==> config.mk <==
export PLATFORM = ihp-sg13g2
export DESIGN_NAME = genius_controller
export DESIGN_NICKNAME = d
export VERILOG_FILES = /design/src/rtl/genius_controller.sv
export SDC_FILE = /design/constraint.sdc
export NUM_CORES = 1
export LEC_CHECK = 0
export ABC_AREA = 1
export BUFFER_PORTS_ARGS = -buffer_cell sg13g2_buf_2
export CAP_MARGIN = 40
export CELL_PAD_IN_SITES_DETAIL_PLACEMENT = 0
export CELL_PAD_IN_SITES_GLOBAL_PLACEMENT = 1
export CORE_ASPECT_RATIO = 1.25
export CORE_MARGIN = 20
export CORE_UTILIZATION = 45
export CTS_CLUSTER_SIZE = 5
export DETAILED_ROUTE_END_ITERATION = 12
export GPL_TIMING_DRIVEN = 0
export PLACE_DENSITY_LB_ADDON = 0.3
export SLEW_MARGIN = 20
export SYNTH_ARGS = -nofsm -noshare
export SYNTH_HDL_FRONTEND = slang
export SYNTH_SLANG_ARGS = --single-unit
==> constraint.sdc <==
create_clock -name clock -period 4.1 [get_ports clock]
set_clock_uncertainty 0.2 [all_clocks]
set_input_delay 1.23 -clock clock [delete_from_list [all_inputs] [get_ports clock]]
set_output_delay 1.23 -clock clock [all_outputs]
set_load 0.1 [all_outputs]
==> src/rtl/genius_controller.sv <==
// Genius (Simon) game sequencer: plays the pattern for the current level,
// then checks the player's presses against pattern memory.
module genius_controller #(
  parameter int unsigned SEQ_LEN         = 16,
  parameter int unsigned SHOW_ON_CYCLES  = 25000000,
  parameter int unsigned SHOW_OFF_CYCLES = 12500000,
  parameter int unsigned INPUT_TIMEOUT   = 250000000
) (
  input  logic       clock,
  input  logic       reset_n,
  input  logic       start,
  input  logic       bt0,
  input  logic       bt1,
  input  logic       bt2,
  output logic [3:0] seq_index,
  input  logic [1:0] seq_value,
  output logic       show_en,
  output logic [1:0] show_value,
  output logic [4:0] level,
  output logic [3:0] step,
  output logic [2:0] state_code,
  output logic       win,
  output logic       lose
);

  localparam int unsigned MAX_A   = (SHOW_ON_CYCLES > SHOW_OFF_CYCLES) ? SHOW_ON_CYCLES : SHOW_OFF_CYCLES;
  localparam int unsigned MAX_CYC = (MAX_A > INPUT_TIMEOUT) ? MAX_A : INPUT_TIMEOUT;
  localparam int unsigned TMR_W   = $clog2(MAX_CYC + 1);

  localparam logic [TMR_W-1:0] ON_LAST  = TMR_W'(SHOW_ON_CYCLES - 1);
  localparam logic [TMR_W-1:0] OFF_LAST = TMR_W'(SHOW_OFF_CYCLES - 1);
  localparam logic [TMR_W-1:0] IN_LAST  = TMR_W'(INPUT_TIMEOUT - 1);
  localparam logic [4:0]       LVL_MAX  = 5'(SEQ_LEN);

  typedef enum logic [2:0] {
    S_IDLE     = 3'd0,
    S_SHOW_ON  = 3'd1,
    S_SHOW_OFF = 3'd2,
    S_INPUT    = 3'd3,
    S_LEVEL_UP = 3'd4,
    S_WIN      = 3'd5,
    S_LOSE     = 3'd6
  } state_t;

  state_t           state_q, state_d;
  logic [4:0]       level_q, level_d;
  logic [3:0]       step_q, step_d;
  logic [TMR_W-1:0] timer_q, timer_d;
  logic             start_prev_q;
  logic [2:0]       btn_prev_q;
  logic             show_en_q, win_q, lose_q;

  logic [2:0] btn_s;
  logic [2:0] rise_btn_s;
  logic       rise_start_s;
  logic       last_step_s;
  logic       one_hot_s;
  logic [1:0] press_val_s;
  logic       good_s;
  logic       timer_clr_s;
  logic       timer_run_s;

  assign btn_s        = {bt2, bt1, bt0};
  assign rise_btn_s   = btn_s & ~btn_prev_q;
  assign rise_start_s = start & ~start_prev_q;
  assign last_step_s  = ({1'b0, step_q} == (level_q - 5'd1));
  assign one_hot_s    = (rise_btn_s != 3'd0) && ((rise_btn_s & (rise_btn_s - 3'd1)) == 3'd0);
  assign good_s       = one_hot_s && (seq_value != 2'd3) && (press_val_s == seq_value);

  // Map a single button rise to the value it represents.
  always_comb begin
    case (rise_btn_s)
      3'b001:  press_val_s = 2'd0;
      3'b010:  press_val_s = 2'd1;
      3'b100:  press_val_s = 2'd2;
      default: press_val_s = 2'd3;
    endcase
  end

  // Next-state, level/step and timer control.
  always_comb begin
    state_d     = state_q;
    level_d     = level_q;
    step_d      = step_q;
    timer_clr_s = 1'b0;
    timer_run_s = 1'b1;
    case (state_q)
      S_IDLE, S_WIN, S_LOSE: begin
        timer_run_s = 1'b0;
        if (rise_start_s) begin
          state_d = S_SHOW_ON;
          level_d = 5'd1;
          step_d  = 4'd0;
        end else begin
          state_d = state_q;
        end
      end
      S_SHOW_ON: begin
        if (timer_q == ON_LAST) begin
          state_d = S_SHOW_OFF;
        end else begin
          state_d = S_SHOW_ON;
        end
      end
      S_SHOW_OFF: begin
        if (timer_q != OFF_LAST) begin
          state_d = S_SHOW_OFF;
        end else if (last_step_s) begin
          state_d = S_INPUT;
          step_d  = 4'd0;
        end else begin
          state_d = S_SHOW_ON;
          step_d  = step_q + 4'd1;
        end
      end
      S_INPUT: begin
        // A press on the timeout cycle takes priority over the timeout.
        if (rise_btn_s != 3'd0) begin
          if (!good_s) begin
            state_d = S_LOSE;
          end else if (last_step_s && (level_q == LVL_MAX)) begin
            state_d = S_WIN;
          end else if (last_step_s) begin
            state_d = S_LEVEL_UP;
            level_d = level_q + 5'd1;
            step_d  = 4'd0;
          end else begin
            step_d      = step_q + 4'd1;
            timer_clr_s = 1'b1;
          end
        end else if (timer_q == IN_LAST) begin
          state_d = S_LOSE;
        end else begin
          state_d = S_INPUT;
        end
      end
      S_LEVEL_UP: begin
        if (timer_q == OFF_LAST) begin
          state_d = S_SHOW_ON;
        end else begin
          state_d = S_LEVEL_UP;
        end
      end
      default: begin
        state_d     = S_IDLE;
        level_d     = 5'd0;
        step_d      = 4'd0;
        timer_run_s = 1'b0;
      end
    endcase

    if ((state_d != state_q) || timer_clr_s || !timer_run_s) begin
      timer_d = '0;
    end else begin
      timer_d = timer_q + TMR_W'(1);
    end
  end

  // State, counters, input history and registered status flags.
  always_ff @(posedge clock) begin
    if (!reset_n) begin
      state_q      <= S_IDLE;
      level_q      <= 5'd0;
      step_q       <= 4'd0;
      timer_q      <= '0;
      start_prev_q <= start;
      btn_prev_q   <= btn_s;
      show_en_q    <= 1'b0;
      win_q        <= 1'b0;
      lose_q       <= 1'b0;
    end else begin
      state_q      <= state_d;
      level_q      <= level_d;
      step_q       <= step_d;
      timer_q      <= timer_d;
      start_prev_q <= start;
      btn_prev_q   <= btn_s;
      show_en_q    <= (state_d == S_SHOW_ON);
      win_q        <= (state_d == S_WIN);
      lose_q       <= (state_d == S_LOSE);
    end
  end

  assign seq_index  = step_q;
  assign show_en    = show_en_q;
  assign show_value = show_en_q ? seq_value : 2'd0;
  assign level      = level_q;
  assign step       = step_q;
  assign state_code = state_q;
  assign win        = win_q;
  assign lose       = lose_q;

endmodule

==> ihp-sg13g2_excerpts/config.mk <==
# From ihp-sg13g2/config.mk (excerpt)
# A value set with ?= is a default, which the design's own settings replace.
export DONT_USE_CELLS += \
sg13g2_lgcp_1 \
sg13g2_sighold \
sg13g2_slgcp_1 \
sg13g2_dfrbp_2
export IO_PLACER_V ?= Metal2
export IO_PLACER_H ?= Metal3
export CORE_MARGIN ?= 17.5
export PLACE_DENSITY ?= 0.65
export MIN_ROUTING_LAYER    ?= Metal2
export MAX_ROUTING_LAYER    ?= Metal5
==> ihp-sg13g2_excerpts/tech.lef <==
# From ihp-sg13g2/lef/sg13g2_tech.lef (excerpt)
LAYER Metal2
  TYPE ROUTING ;
  DIRECTION VERTICAL ;
  PITCH 0.48 ;
  WIDTH 0.20 ;
END Metal2
LAYER Metal3
  TYPE ROUTING ;
  DIRECTION HORIZONTAL ;
  PITCH 0.42 ;
  WIDTH 0.20 ;
END Metal3
LAYER Metal4
  TYPE ROUTING ;
  DIRECTION VERTICAL ;
  PITCH 0.48 ;
  WIDTH 0.20 ;
END Metal4
LAYER Metal5
  TYPE ROUTING ;
  DIRECTION HORIZONTAL ;
  PITCH 0.42 ;
  WIDTH 0.20 ;
END Metal5
# From ihp-sg13g2/lef/sg13g2_stdcell.lef (excerpt)
SITE CoreSite
  CLASS CORE ;
  SIZE 0.48 BY 3.78 ;
END CoreSite
==> ihp-sg13g2_excerpts/setRC.tcl <==
# From ihp-sg13g2/setRC.tcl (excerpt)
# Resistance in kohm and capacitance in pF, per um of wire. Final timing uses extracted values instead.
set_layer_rc -layer Metal2 -resistance 2.53519E-03 -capacitance 1.69121E-04
set_layer_rc -layer Metal3 -resistance 1.54329E-03 -capacitance 1.82832E-04
set_layer_rc -layer Metal4 -resistance 6.31424E-04 -capacitance 1.66454E-04
set_layer_rc -layer Metal5 -resistance 6.84051E-04 -capacitance 8.57431E-05
set_wire_rc -signal -resistance 2.07259E-03 -capacitance 1.73072E-04
set_wire_rc -clock -resistance 2.48603E-03 -capacitance 1.44812E-04
==> ihp-sg13g2_excerpts/cells.lib <==
/* Parts of the Liberty data used for synthesis and timing (excerpt, values as in the source).
   Cells: for some kinds of gate, the type with the most instances after synthesis (run 1). It also
   covers part of the worst setup path after synthesis (run 1). Delay tables are given for some arcs
   of that path, cut to the rows and columns near its slews and loads. Everything else is left out.
   */
/* ihp-sg13g2/lib/sg13g2_stdcell_typ_1p20V_25C.lib */
library (sg13g2_stdcell_typ_1p20V_25C) {
  delay_model : table_lookup;
  capacitive_load_unit (1,pf);
  leakage_power_unit : "1pW";
  time_unit : "1ns";
  voltage_unit : "1V";
  input_threshold_pct_fall : 50;
  input_threshold_pct_rise : 50;
  nom_temperature : 25;
  nom_voltage : 1.2;
  output_threshold_pct_fall : 50;
  output_threshold_pct_rise : 50;
  slew_lower_threshold_pct_fall : 20;
  slew_lower_threshold_pct_rise : 20;
  slew_upper_threshold_pct_fall : 80;
  slew_upper_threshold_pct_rise : 80;
  operating_conditions (sg13g2_stdcell_typ_1p20V_25C) {
    process : 1;
    temperature : 25;
    voltage : 1.2;
  }
  lu_table_template (TIMING_DELAY_7x7ds1) {
    variable_1 : input_net_transition;
    variable_2 : total_output_net_capacitance;
  }
  cell (sg13g2_a21oi_1) {
    area : 9.072;
    cell_leakage_power : 114.477;
    pin (Y) {
      direction : "output";
      function : "!((A1*A2)+B1)";
      max_capacitance : 0.3;
    }
    pin (A1) {
      direction : "input";
      capacitance : 0.00301392;
      rise_capacitance : 0.00298592;
      fall_capacitance : 0.00304192;
    }
    pin (A2) {
      direction : "input";
      capacitance : 0.00304949;
      rise_capacitance : 0.00309582;
      fall_capacitance : 0.00300316;
    }
    pin (B1) {
      direction : "input";
      capacitance : 0.00287829;
      rise_capacitance : 0.0029488;
      fall_capacitance : 0.00280779;
    }
  }
  cell (sg13g2_dfrbpq_1) {
    area : 48.9888;
    cell_leakage_power : 510.516;
    pin (Q) {
      direction : "output";
      function : "IQ";
      max_capacitance : 0.3;
    }
    pin (CLK) {
      direction : "input";
      capacitance : 0.00276968;
      rise_capacitance : 0.00296935;
      fall_capacitance : 0.00253673;
    }
    pin (D) {
      direction : "input";
      capacitance : 0.00141962;
      rise_capacitance : 0.00140953;
      fall_capacitance : 0.00142972;
    }
    pin (RESET_B) {
      direction : "input";
      capacitance : 0.00508666;
      rise_capacitance : 0.00509659;
      fall_capacitance : 0.00507838;
    }
    ff (IQ,IQN) {
      clear : "RESET_B'";
      clocked_on : "CLK";
      next_state : "D";
    }
  }
  cell (sg13g2_inv_1) {
    area : 5.4432;
    cell_leakage_power : 63.0032;
    pin (Y) {
      direction : "output";
      function : "!(A)";
      max_capacitance : 0.3;
      timing () {
        related_pin : "A";
        timing_sense : negative_unate;
        timing_type : combinational;
        cell_rise (TIMING_DELAY_7x7ds1) {
          index_1 ("0.0186, 0.0966");
          index_2 ("0.039, 0.0648, 0.108");
          values ( \
            "0.128137, 0.199515, 0.318905", \
            "0.172342, 0.243951, 0.363448" \
          );
        }
      }
    }
    pin (A) {
      direction : "input";
      capacitance : 0.00286745;
      rise_capacitance : 0.0029192;
      fall_capacitance : 0.00281571;
    }
  }
  cell (sg13g2_nand2_1) {
    area : 7.2576;
    cell_leakage_power : 81.2456;
    pin (Y) {
      direction : "output";
      function : "!(A*B)";
      max_capacitance : 0.3;
      timing () {
        related_pin : "A";
        timing_sense : negative_unate;
        timing_type : combinational;
        cell_fall (TIMING_DELAY_7x7ds1) {
          index_1 ("0.0186, 0.0966");
          index_2 ("0.001, 0.0234");
          values ( \
            "0.0301493, 0.124142", \
            "0.0529312, 0.165599" \
          );
        }
      }
    }
    pin (A) {
      direction : "input";
      capacitance : 0.00288593;
      rise_capacitance : 0.00292764;
      fall_capacitance : 0.00284422;
    }
    pin (B) {
      direction : "input";
      capacitance : 0.00297812;
      rise_capacitance : 0.00309603;
      fall_capacitance : 0.0028602;
    }
  }
  cell (sg13g2_nor2_1) {
    area : 7.2576;
    cell_leakage_power : 82.9235;
    pin (Y) {
      direction : "output";
      function : "!(A+B)";
      max_capacitance : 0.3;
    }
    pin (A) {
      direction : "input";
      capacitance : 0.00304068;
      rise_capacitance : 0.00301218;
      fall_capacitance : 0.00306918;
    }
    pin (B) {
      direction : "input";
      capacitance : 0.00291906;
      rise_capacitance : 0.00299277;
      fall_capacitance : 0.00284534;
    }
  }
}
* The excerpt's cells in the synthesized netlist (run 1) *
instances and area
  cell type         count  area (um^2)
  inv_1             58     315.7
  nor2_1            57     413.7
  dfrbpq_1          47     2302.5
  nand2_1           34     246.8
  a21oi_1           15     136.1
  other types (20)  138    1369.8
  all cells         349    4784.5

* Slew, load and delay along the worst setup path after synthesis (run 1) *
Ideal clock, no wire load.

start of the path
  kind = input-to-output
  input arrival = 1.2300 ns

arcs
  cell type  arc     edge in and out  slew at the input (ns)  fanout  load (pF)  arc delay (ns)  arrival at the output (ns)
  nand2_1    A to Y  rise to fall     0.0000                  1       0.0028     0.0320          1.2620
  inv_1      A to Y  fall to rise     0.0781                  1       0.1000     0.3308          1.5927

at the end point
  arrival time = 1.5927 ns
  required time = 2.6700 ns
  setup slack = 1.0773 ns

==> results.yml, run 1 <==
run_status:
  status: "completed"
global_route:
  grt_pass1_vias: 2336
  globalRouteOverflowTotal: 0
  grt_max_degree: 9
  grt_first_pass_wirelength_um: 14000
  antenna_found_initial: 0
  track_usage_pct: 6.14
run:
  maxCapViolations: 0
sta:
  setup_tns_ns: 0
  fin_crit_sh_pct: 73.6
  drv_fanout: 0
  slew_violations: 0
  timing.final.hold_violations: 0
  rsz0062_at_grt: "no"
  slew_headroom_pct: 86.4
  finalSetupViolations: 0
  fmax_ghz: 0.331
  timing.hold.ws_ns: 0.102
  tightest_slew_ns: 0.341
  fin_crit_ns: 3.02
synth:
  yosysWarnings: 1
  ys_seq_area_share_pct: 48.1
  syn_area_sq_mm: 0.00478
  synth_cells: 349
  synth_common_cells: "inv_1 (58), nor2_1 (57), dfrbpq_1 (47)"
  synth_top_area_share_pct: 48.1
  synth_flop_cell: "dfrbpq_1"
  ys_ff_latch: 47
  synth_area_leader_cell: "dfrbpq_1"
  yosys-top-cells-area: "dfrbpq_1 (48%), nor2_1 (8.6%), nor3_1 (7.6%)"
  syn_area_per_cell_sq_um: 13.7
  synth.most_common_cell: "inv_1"
  synthDistinctLibCells: 25
power_and_ir_drop:
  power.leakage_nw: 297
  pwr-share-comb_pct: 11.1
  clockPowerShare_pct: 19.9
  p_sw_mw: 0.183
  sw_frac_of_total_pct: 19.9
  internal_power_mw: 0.737
  ir_worst_vdd_uv: 1010
  p_per_area_mw_per_mm2: 167
  pwr-share-seq_pct: 69.0
place:
  place.port_buffers: 28
  hpwl_um: 6910
  place.gp.congestion: 0.479
floorplanning:
  coreArea_sq_mm: 0.0101
  die_h_um: 155
  start_util_pct: 47.6
  taps: 0
  die_width_um: 132
  io_pins: 29
  num_rows: 29
  fp.dieArea_sq_mm: 0.0205
clocking:
  clkLatencyLatePin_ns: 0.24
  post_cts_resized: 0
  cts.clk_slew.worst_paths_ns: 0.04
  cts_buffers: 9
  cts.sinks: 47
  cts_tree: "done"
  htree_num_levels: 3
  clockRootBuffer: "buf_4"
  clk_path_buf_depth: 2
  cts_hold_buffers: 0
  post-cts-setup-buffer-count: 0
cells_and_area:
  drive_gt1_share_pct: 12.0
  fillers: 587
  nets: 444
  area_delta_synth_final_pct: 15.4
  num_antenna_cells: 0
setup_path:
  cp.arrival_ns: 1.59
  setup.worst_path.end_class: "output port"
  required_ns: 2.67
  path_class: "input port to output port"
  worst_setup_path_start_kind: "input port"
  crit_fanout: 4
route:
  drcViolationCount: 0
  postRouteAntennaNets: 0
  first_pass_iters: 5
  routed_via_density: 5.44
  wire_per_inst_um: 19.7
  drt_iter0_drc: 133
  vias: 2367
  wl_um: 8590
worst_hold_path:
  hold_path.class: "register to register"
-- worst paths after layout --
kind                       endpoint                   start  slack, ns  depth (start not counted)
min          timer_q[26]$_SDFF_PP0_  timer_q[26]$_SDFF_PP0_       0.10                          2
max reg2reg  timer_q[16]$_SDFF_PP0_   level[0]$_SDFFE_PN0P_       1.68                         14
min reg2reg  timer_q[26]$_SDFF_PP0_  timer_q[26]$_SDFF_PP0_       0.10                          2
max                   show_value[1]            seq_value[1]       1.08                          4
-- flip-flops by register name, indices dropped and copies added (netlist names) --
name,count
seq_index,4
btn_prev_q,3
win,1
level,5
start_prev_q,1
show_en,1
lose,1
state_code,3
timer_q,28
-- through the flow --
stage               utilization (%)  cell area (sq um)  std cells  setup WS, ns  total power [mW]
floorplan                         -               5120        395          1.08             0.721
global placement               53.5               5370        423          1.04             0.743
detailed placement             53.6               5390        425         0.868             0.745
CTS                            55.0               5520        435          1.08             0.928
global route                   55.0               5520        435         0.949             0.957
finish                         55.0               5520        435          1.08             0.920
-- per-layer routing --
metal / vias up / wire length, um / global-route usage (%)
Metal5: - / 0 / 0
Metal3: 53 / 3300 / 8.61
Metal4: 0 / 333 / 0
Metal1: 1297 / - / -
Metal2: 1017 / 4950 / 17.1
-- area by class of cell --
type                    instances  area [sq um]  share of cell area, %
tie cells                      47           341                   6.18
inverters                      60           330                   5.98
multi-input cells             235          2100                   38.0
clock inverters                 1          5.44                 0.0986
plain buffers                   6          47.2                  0.854
clock buffers                   9           131                   2.37
flip-flops and latches         47          2300                   41.7
repair buffers                 30           269                   4.86
-- worst max-delay path, cell delays in order --
cell,delay [ns]
buf_2,0.07
nand2_1,0.05
inv_1,0.03
buf_2,0.21
-- cells in the final DEF, fill, tap and decap left out, types with 9 or more instances in the layout --
cell type,Yosys,routed
dfrbpq_1,47,47
a21oi_1,15,15
buf_4,0,9
nand4_1,11,11
buf_2,2,30
nor3_1,40,40
o21ai_1,15,15
nor2b_1,9,9
inv_1,58,59
tiehi,1,47
nand3_1,16,16
nand2_1,34,34
nor2_1,57,57
-- kinds of logic (layout without fill, tap and decap cells) --
logic type | Yosys count | in the layout | share of synthesized area [%]
other | 1 | 47 | 0.152
AND/OR/NAND/NOR | 196 | 196 | 35.5
buffers and inverters | 66 | 106 | 7.89
AO/OA/AOI/OAI | 32 | 32 | 6.22
flip-flops | 47 | 47 | 48.1
XOR/XNOR | 7 | 7 | 2.12
-- power by group through the flow --
| stage | Clock [mW] | Sequential [mW] | Combinational, mW |
|---|---|---|---|
| after CTS | 0.191 | 0.635 | 0.102 |
| after global routing | 0.210 | 0.635 | 0.112 |
| after global placement | 0 | 0.643 | 0.0995 |
| final | 0.183 | 0.635 | 0.102 |
| after detailed placement | 0 | 0.643 | 0.102 |
| after floorplan | 0 | 0.665 | 0.0566 |
Note: power is estimated with default switching activity, not from simulation.
==> run 2: changes to the inputs <==
ABC_AREA = 0   (was 1)
clock period = 3.08 ns   (was 4.1 ns; I/O delays follow)
==> results.yml, run 2 <==
run_status:
  status: "completed"
worst_hold_path:
  hold_path.class: "register to register"
  holdCritStartpoint: "level[0]$_SDFFE_PN0P_"
cells_and_area:
  num_antenna_cells: 0
  largest_reg_flops: 28
  nets: 431
  drive_gt1_share_pct: 10.7
  area_delta_synth_final_pct: 15.7
  post-route-util_pct: 54.8
  max_flop_register: "timer_q"
  final_cell_mix: "dfrbpq_1 (47), tiehi (47), nor2_1 (37)"
synth:
  ys_ff_latch: 47
  yosys-top-cells-area: "dfrbpq_1 (45%), nor2_1 (5.3%), xor2_1 (5.1%)"
  synth_flop_cell: "dfrbpq_1"
  syn_area_sq_mm: 0.00508
  synth.most_common_cell: "dfrbpq_1"
  yosysWarnings: 1
  syn_area_per_cell_sq_um: 15.5
  ys_seq_area_share_pct: 45.4
  synth_area_leader_cell: "dfrbpq_1"
  synthDistinctLibCells: 32
  synth_common_cells: "dfrbpq_1 (47), nor2_1 (37), a21oi_1 (22)"
  synth_cells: 328
  synth_top_area_share_pct: 45.4
floorplanning:
  fp.dieArea_sq_mm: 0.0214
  die_h_um: 159
  num_rows: 30
  coreArea_sq_mm: 0.0107
  io_pins: 29
  taps: 0
  start_util_pct: 47.3
  die_width_um: 135
power_and_ir_drop:
  pwr-share-comb_pct: 6.1
  p_per_area_mw_per_mm2: 195
  power_mw: 1.15
  power.leakage_nw: 314
  pwr-share-seq_pct: 72.5
  sw_frac_of_total_pct: 16.4
  internal_power_mw: 0.957
  clockPowerShare_pct: 21.4
  ir_worst_vdd_uv: 1380
  p_sw_mw: 0.188
route:
  routed_via_density: 5.81
  drcViolationCount: 0
  wire_per_inst_um: 21.5
  wl_um: 9060
  drt_iter0_drc: 119
  vias: 2450
  postRouteAntennaNets: 0
  first_pass_iters: 4
clocking:
  clkLatencyLatePin_ns: 0.23
  cts.sinks: 47
  post_cts_resized: 0
  cts_hold_buffers: 0
  cts.clk_slew.worst_paths_ns: 0.05
  clk_path_buf_depth: 2
  cts_buffers: 9
  htree_num_levels: 3
  cts_tree: "done"
  clockRootBuffer: "buf_4"
  post-cts-setup-buffer-count: 0
setup_path:
  setup.worst_path.end_class: "register"
  crit_fanout: 8
  cp.arrival_ns: 2.46
  rr_startpoint: "timer_q[14]$_SDFF_PP0_"
  critPathLaunch: "bt0"
  required_ns: 2.99
  path_class: "input port to register"
  worst_setup_path_start_kind: "input port"
global_route:
  antenna_found_initial: 0
  grt_pass1_vias: 2319
  track_usage_pct: 5.90
  globalRouteOverflowTotal: 0
  grt_max_degree: 9
  grt_first_pass_wirelength_um: 14200
place:
  place.port_buffers: 28
  hpwl_um: 7140
  place.gp.congestion: 0.453
sta:
  fmax_ghz: 0.392
  timing.final.hold_violations: 0
  slew_headroom_pct: 86.7
  rsz0062_at_grt: "no"
  fin_crit_sh_pct: 82.8
  fin_crit_ns: 2.55
  slew_violations: 0
  tightest_slew_ns: 0.335
  finalSetupViolations: 0
  drv_fanout: 0
  setup_tns_ns: 0
run:
  maxCapViolations: 0
-- run 2: final timing paths --
path                                 to  slack (ns)  cells past startpoint
setup / recovery  timer_q[3]$_SDFF_PP0_        0.53                     12
hold / removal    level[0]$_SDFFE_PN0P_        0.11                      2
hold reg to reg   level[0]$_SDFFE_PN0P_        0.11                      2
setup reg to reg  timer_q[3]$_SDFF_PP0_        0.78                     11
-- run 2: routing by layer --
layer / track usage (%) / wire (um) / vias to the layer above
Metal5: 0 / 0 / -
Metal3: 7.84 / 3280 / 51
Metal2: 16.3 / 5420 / 1066
Metal1: - / - / 1333
Metal4: 0.340 / 361 / 0
-- run 2: worst max-delay path, stage by stage --
cell	delay [ns]
buf_2	0.06
nor2b_1	0.12
nand4_1	0.22
and2_1	0.13
a221oi_1	0.17
o21ai_1	0.09
nand4_1	0.05
buf_2	0.10
buf_1	0.19
buf_2	0.14
buf_1	0.17
nor2_1	0.07
-- run 2: logic make-up after synthesis --
| group | synth area share, % |
|---|---|
| simple gates | 32.5 |
| other cells | 0.143 |
| xor+xnor | 8.29 |
| mux | 1.07 |
| flops | 45.4 |
| compound gates | 9.86 |
| buf+inv | 2.75 |
-- run 2: cell type report --
cell class                 count  area [sq um]
inverter                      10          54.4
sequential                    47          2300
clock inverter                 1          5.44
tie                           47           341
clock buffer                   9           131
multi-input combinational    259          2630
fill                         645          4850
timing repair buffer          38           327
buffer                        11          85.3
-- run 2: power by group through the flow --
| stage | clock network [mW] | logic, mW | registers, mW |
|---|---|---|---|
| 6_report | 0.245 | 0.0704 | 0.830 |
| 5_1_grt | 0.285 | 0.0772 | 0.829 |
| 4_1_cts | 0.256 | 0.0698 | 0.830 |
| 3_5_place_dp | 0 | 0.0696 | 0.842 |
| 3_3_place_gp | 0 | 0.0658 | 0.843 |
| 2_1_floorplan | 0 | 0.0407 | 0.851 |
-- run 2: stage by stage --
step / cell area [sq um] / worst slack [ns] / std cells / hold slack (ns)
final: 5870 / 0.528 / 422 / 0.109
after global routing: 5870 / 0.388 / 422 / 0.136
after global placement: 5660 / 0.616 / 402 / 0.120
after detailed placement: 5740 / 0.286 / 412 / 0.0977
after floorplan: 5410 / 0.692 / 374 / 0.0917
after CTS: 5870 / 0.533 / 422 / 0.112
